$ cat config.mk
export PLATFORM = asap7
export DESIGN_NAME = ring_phase_monitor
export DESIGN_NICKNAME = d
export VERILOG_FILES = /design/src/rtl/ring_phase_monitor.sv
export SDC_FILE = /design/constraint.sdc
export NUM_CORES = 1
export LEC_CHECK = 0
export BUFFER_PORTS_ARGS = -buffer_cell BUFx2_ASAP7_75t_R
export CAP_MARGIN = 20
export CELL_PAD_IN_SITES_DETAIL_PLACEMENT = 0
export CELL_PAD_IN_SITES_GLOBAL_PLACEMENT = 1
export CORE_MARGIN = 2
export CORE_UTILIZATION = 35
export CORNER = BC
export CTS_BUF_LIST = BUFx8_ASAP7_75t_R
export CTS_CLUSTER_SIZE = 25
export DETAILED_ROUTE_END_ITERATION = 8
export PLACE_DENSITY = 0.7
export REMOVE_ABC_BUFFERS = 1
export SETUP_SLACK_MARGIN = 50.0
export SYNTH_ARGS = -nofsm -noshare
export SYNTH_HDL_FRONTEND = slang
export SYNTH_SLANG_ARGS = --single-unit
$ cat constraint.sdc
# times in ps, capacitances in fF
create_clock -name clk -period 330 [get_ports clk]
set_input_delay 16.5 -clock clk [delete_from_list [all_inputs] [get_ports clk]]
set_output_delay 16.5 -clock clk [all_outputs]
set_load 5 [all_outputs]
$ cat src/rtl/ring_phase_monitor.sv
// Watches the one-hot output of ring_counter: decodes the phase, checks left rotation,
// tracks lock/fault state, counts revolutions and (saturating) illegal transitions.
module ring_phase_monitor #(
   parameter int N        = 4,
   parameter int LOCK_CNT = 3,
   parameter int REV_W    = 8,
   parameter int ERR_W    = 8
) (
   input  logic                 clk,
   input  logic                 rst,
   input  logic [N-1:0]         count_in,
   input  logic                 clr_err,
   output logic [$clog2(N)-1:0] phase,
   output logic                 phase_vld,
   output logic                 wrap,
   output logic [REV_W-1:0]     rev_cnt,
   output logic                 locked,
   output logic                 fault,
   output logic [ERR_W-1:0]     err_cnt
);

   localparam int PW   = $clog2(N);
   localparam int GR_W = $clog2(LOCK_CNT + 1);

   typedef enum logic [1:0] {SYNC, LOCKED, FAULT} state_t;

   state_t            state_q, state_d;
   logic [N-1:0]      prev_q, prev_d;
   logic              prev_ok_q, prev_ok_d;
   logic [GR_W-1:0]   good_run_q, good_run_d;
   logic [PW-1:0]     phase_q, phase_d;
   logic              phase_vld_q, phase_vld_d;
   logic              wrap_q, wrap_d;
   logic [REV_W-1:0]  rev_q, rev_d;
   logic [ERR_W-1:0]  err_q, err_d;

   logic              oh_ok;
   logic              legal;
   logic [PW-1:0]     phase_idx;
   logic [ERR_W-1:0]  err_base;
   logic [ERR_W-1:0]  err_inc;

   always_comb begin
      oh_ok     = (count_in != '0) && ((count_in & (count_in - N'(1))) == '0);
      legal     = oh_ok && prev_ok_q && (count_in == {prev_q[N-2:0], prev_q[N-1]});
      phase_idx = '0;
      for (int i = 0; i < N; i++) begin
         if (count_in[i]) phase_idx = PW'(i);
      end
      // clr_err acts before any increment, so clear + illegal in LOCKED yields 1
      err_base = clr_err ? '0 : err_q;
      err_inc  = (err_base == '1) ? err_base : err_base + ERR_W'(1);
   end

   always_comb begin
      state_d     = state_q;
      good_run_d  = good_run_q;
      wrap_d      = 1'b0;
      rev_d       = rev_q;
      err_d       = err_base;
      prev_d      = count_in;
      prev_ok_d   = oh_ok;
      phase_d     = oh_ok ? phase_idx : phase_q;
      phase_vld_d = oh_ok;
      case (state_q)
         SYNC: begin
            if (legal) begin
               if (int'(good_run_q) + 1 >= LOCK_CNT) begin
                  state_d    = LOCKED;
                  good_run_d = '0;
               end else begin
                  good_run_d = good_run_q + GR_W'(1);
               end
            end else begin
               good_run_d = '0;
            end
         end
         LOCKED: begin
            if (legal) begin
               if (count_in[0]) begin
                  wrap_d = 1'b1;
                  rev_d  = rev_q + REV_W'(1);
               end
            end else begin
               state_d = FAULT;
               err_d   = err_inc;
            end
         end
         FAULT: begin
            if (clr_err) begin
               state_d    = SYNC;
               good_run_d = '0;
            end else if (!legal) begin
               err_d = err_inc;
            end
         end
         default: begin
            state_d    = SYNC;
            good_run_d = '0;
         end
      endcase
   end

   always_ff @(posedge clk or negedge rst) begin
      if (!rst) begin
         state_q     <= SYNC;
         prev_q      <= '0;
         prev_ok_q   <= 1'b0;
         good_run_q  <= '0;
         phase_q     <= '0;
         phase_vld_q <= 1'b0;
         wrap_q      <= 1'b0;
         rev_q       <= '0;
         err_q       <= '0;
      end else begin
         state_q     <= state_d;
         prev_q      <= prev_d;
         prev_ok_q   <= prev_ok_d;
         good_run_q  <= good_run_d;
         phase_q     <= phase_d;
         phase_vld_q <= phase_vld_d;
         wrap_q      <= wrap_d;
         rev_q       <= rev_d;
         err_q       <= err_d;
      end
   end

   assign phase     = phase_q;
   assign phase_vld = phase_vld_q;
   assign wrap      = wrap_q;
   assign rev_cnt   = rev_q;
   assign locked    = (state_q == LOCKED);
   assign fault     = (state_q == FAULT);
   assign err_cnt   = err_q;

endmodule

==> results.txt <==
----------------------------------------------------
[Worst setup path]
  Slowest-stage cell, CP ... DFFASRHQNx1
  Top cell family by delay on the critical path ... simple AND/OR/NAND/NOR gates
  R2R Path Start ... prev_q[3]$_DFF_PN0_
  Critical-path maximum fanout ... 22
  Cells on worst reg2reg path ... 5
  Arrival time reported for the critical path endpoint ... 237 ps
  Worst reg2reg setup slack ... 115 ps
  Crit end category ... register
  Critical Path Source Type ... register
  Required time of the critical path ... 352 ps
  Delay contributed by the slowest stage of the critical path ... 50 ps
  Worst path buffer plus inverter count ... 0
  Worst R2R End ... rev_cnt[4]$_DFFE_PN0P_
  Classification of the worst setup path ... reg -> reg
  Cells along the critical path ... XNOR2x1 > OR5x1 > AO31x2 > OR3x1 > XNOR2x2

[Worst hold path]
  Launch instance of the worst min-delay path ... count_in[1]
  Depth of the worst hold-timing path ... 2
  Worst Hold Endpoint ... prev_q[1]$_DFF_PN0_
  Worst min path class ... in -> reg

[STA]
  Final period utilization ... 65.0%
  Pin slew with the least headroom to its limit ... 92.9 ps
  Max-Slew Margin vs Limit ... 71.0%
  Setup clock skew after layout ... 2.11 ps
  RSZ-0062 raised after global routing ... no
  Fmax ... 4660 MHz
  Worst hold slack ... 1.03 ps
  Final Hold Viols ... 0
  Final setup TNS ... 0 ps
  Fin crit period ... 215 ps
  Final-report max-slew violation count ... 0
  Number of failing setup endpoints in the final timing report ... 0

[Drt]
  Number of vias per cell ... 6.07
  Total via count after detailed routing ... 1,804
  Routed wire length ... 501 um
  Residual DRC count ... 0
  TritonRoute pass-1 iters ... 4
  Antenna Violating Nets Remaining ... 0
  Wire per inst ... 1.69 um
  Initial DRC Count ... 92

[Logic synthesis]
  Post-synthesis cell area ... 25.8 um^2
  Mapped Avg Cell Area ... 0.142 um^2
  Area leader, netlist ... DFFASRHQNx1
  Cell types with the largest area share after synthesis ... DFFASRHQNx1, XNOR2x1, INVx1
  Portion of the post-synthesis area used by sequential elements ... 41.2%
  Total of warnings raised by yosys ... 1
  FFs w/ async S/R, synth ... 100%
  Top post-synthesis cells by count ... INVx1, DFFASRHQNx1, OR3x1
  Most used DFF post-synth ... DFFASRHQNx1
  Distinct cells, synth ... 33
  Most common cell in the netlist ... INVx1
  Post-synthesis cell count ... 181
  Portion of synthesized cell area occupied by the leading cell type ... 41.2%
  Register bit total from synthesis ... 28

[Finish]
  Layout Cells excl Fill ... 297
  Syn-to-layout area delta ... 19.4%
  Final-stage net count ... 244
  Summed area of non-filler cells in the final layout ... 30.8 um^2
  N_diodes ... 0
  Fraction of final layout cells with drive strength greater than 1 ... 28.5%

[Clock network]
  TritonCTS clock tree ... done
  Clock buffer depth ... 2
  # hold bufs at CTS ... 6
  Clock root buffer ... BUFx8
  CTS Buf Count ... 3
  Clock latency on the worst-skew pair ... 36 ps
  Reg clk slew, reported paths ... 14 ps
  Setup fix buffers added after clock tree synthesis ... 0
  H-tree depth reported by CTS ... 1
  Clock Sink Count ... 28
  Number of instances resized during post-cts repair ... 0

[Pwr]
  Clock group share of total power ... 38.3%
  Internal power ... 0.142 mW
  Combinational cell fraction of total power ... 18.9%
  Power density over the cells ... 6750 nW/um^2
  Total design power ... 0.208 mW
  Worst ir drop on vdd ... 0.00240 V
  Static leakage ... 15.4 nW
  Net Sw Power ... 0.0655 mW
  Flop pwr share ... 42.7%
  Net switching fraction of the power ... 31.5%

[Placement]
  DP Wirelength ... 374 um
  Number of input and output port buffers inserted ... 28
  Instance area after placement ... 29.8 um^2
  Placed instance count ... 288
  Final estimated routing congestion in global placement ... 0.515

[GRT]
  All-layer global routing usage ... 3.77%
  Vias in the first global route ... 1,648
  Total gr overflow ... 0
  Pin count of the biggest net entering global routing ... 29
  Wire length of the first global-routing pass ... 799 um

[Die]
  Row cnt ... 31
  Io pins ... 29
  Chip height ... 12.6 um
  Core Box Area ... 71.4 um^2
  Area of the die ... 158 um^2
  Starting Density ... 36.1%
  Horizontal die dimension ... 12.6 um

[Run]
  Count of maximum capacitance violations ... 0

[Outcome]
  Status ... completed

----------------------------------------------------
placed cells by master, fill, tap and decap left out:
| master | count |
|---|---|
| AO221x1 | 1 |
| AO21x1 | 7 |
| XNOR2x2 | 2 |
| OR3x1 | 11 |
| XOR2x2 | 4 |
| AND5x1 | 4 |
| AO222x2 | 2 |
| OA31x2 | 2 |
| OR4x1 | 10 |
| XNOR2x1 | 10 |
| AND4x1 | 4 |
| AO32x1 | 3 |
| BUFx2 | 34 |
| OR2x2 | 5 |
| OR5x1 | 5 |
| OA21x2 | 4 |
| INVx1 | 31 |
| DFFASRHQNx1 | 28 |
| BUFx8 | 3 |
| AOI21x1 | 2 |
| AO22x1 | 1 |
| OA211x2 | 5 |
| AO31x2 | 1 |
| NOR3x1 | 2 |
| AND3x1 | 4 |
| OAI21x1 | 2 |
| TIEHIx1 | 28 |
| NOR2x1 | 10 |
| AND2x2 | 4 |
| NOR2x2 | 1 |
| NAND2x1 | 5 |
metal layers:
metal	vias up	routed length (um)	GRT usage, %
M5	0	6	0.729
M2	1014	208	8.91
M4	14	43	1.52
M3	86	242	7.17
M1	690	-	-
M6	0	0	0
M7	-	0	0
stage by stage:
stage / utilization [%] / setup slack, ps
2_1_floorplan: - / 129
5_1_grt: 43.1 / 109
3_3_place_gp: 41.8 / 122
4_1_cts: 43.1 / 118
6_report: 43.1 / 115
3_5_place_dp: 41.8 / 120
registers in the layout (all words and copies together) (netlist names):
name        cells
good_run_q      2
err_cnt         8
phase_vld       1
rev_cnt         8
prev_q          4
wrap            1
state_q         2
phase           2
layout make-up:
| type | count | area (um^2) |
|---|---|---|
| Fill cell | 389 | 40.6 |
| Timing Repair Buffer | 34 | 2.48 |
| Multi-Input combinational cell | 111 | 12.8 |
| Clock buffer | 3 | 0.525 |
| Inverter | 31 | 1.36 |
| Tie cell | 28 | 1.22 |
| Sequential cell | 28 | 10.6 |
| Tap cell | 62 | 1.81 |
cell families (layout without fill, tap and decap cells):
| family | after synthesis | in the layout | synth area share (%) |
|---|---|---|---|
| xor gates and xnor gates | 16 | 16 | 10.5 |
| other | 1 | 28 | 0.170 |
| buffers and inverters | 41 | 68 | 9.10 |
| AOI/OAI and AO/OA | 30 | 30 | 14.4 |
| and+or+nand+nor | 65 | 65 | 24.6 |
| DFF | 28 | 28 | 41.2 |
power by group through the flow:
stage | sequential, mW | clock [mW] | combinational (mW)
after floorplan | 0.0905 | 0 | 0.0251
after global placement | 0.0909 | 0 | 0.0379
after detailed placement | 0.0909 | 0 | 0.0380
after CTS | 0.0889 | 0.0814 | 0.0395
after global routing | 0.0891 | 0.0858 | 0.0416
final | 0.0889 | 0.0797 | 0.0393
worst max path at each step:
stage,from,endpoint,cells after the start
5_1_grt,prev_q[3]$_DFF_PN0_,rev_cnt[4]$_DFFE_PN0P_,5
3_3_place_gp,state_q[1]$_DFFE_PN0P_,rev_cnt[7]$_DFFE_PN0P_,5
6_report,prev_q[3]$_DFF_PN0_,rev_cnt[4]$_DFFE_PN0P_,5
4_1_cts,prev_q[3]$_DFF_PN0_,rev_cnt[4]$_DFFE_PN0P_,5
2_1_floorplan,prev_q[3]$_DFF_PN0_,rev_cnt[6]$_DFFE_PN0P_,5
3_5_place_dp,prev_q[3]$_DFF_PN0_,rev_cnt[4]$_DFFE_PN0P_,5
worst reg2reg max path, stage by stage (launching register included):
cell	delay (ps)
DFFASRHQNx1	50
XNOR2x1	19
OR5x1	37
AO31x2	37
OR3x1	37
XNOR2x2	22
Note: power is estimated with default switching activity, not from simulation.
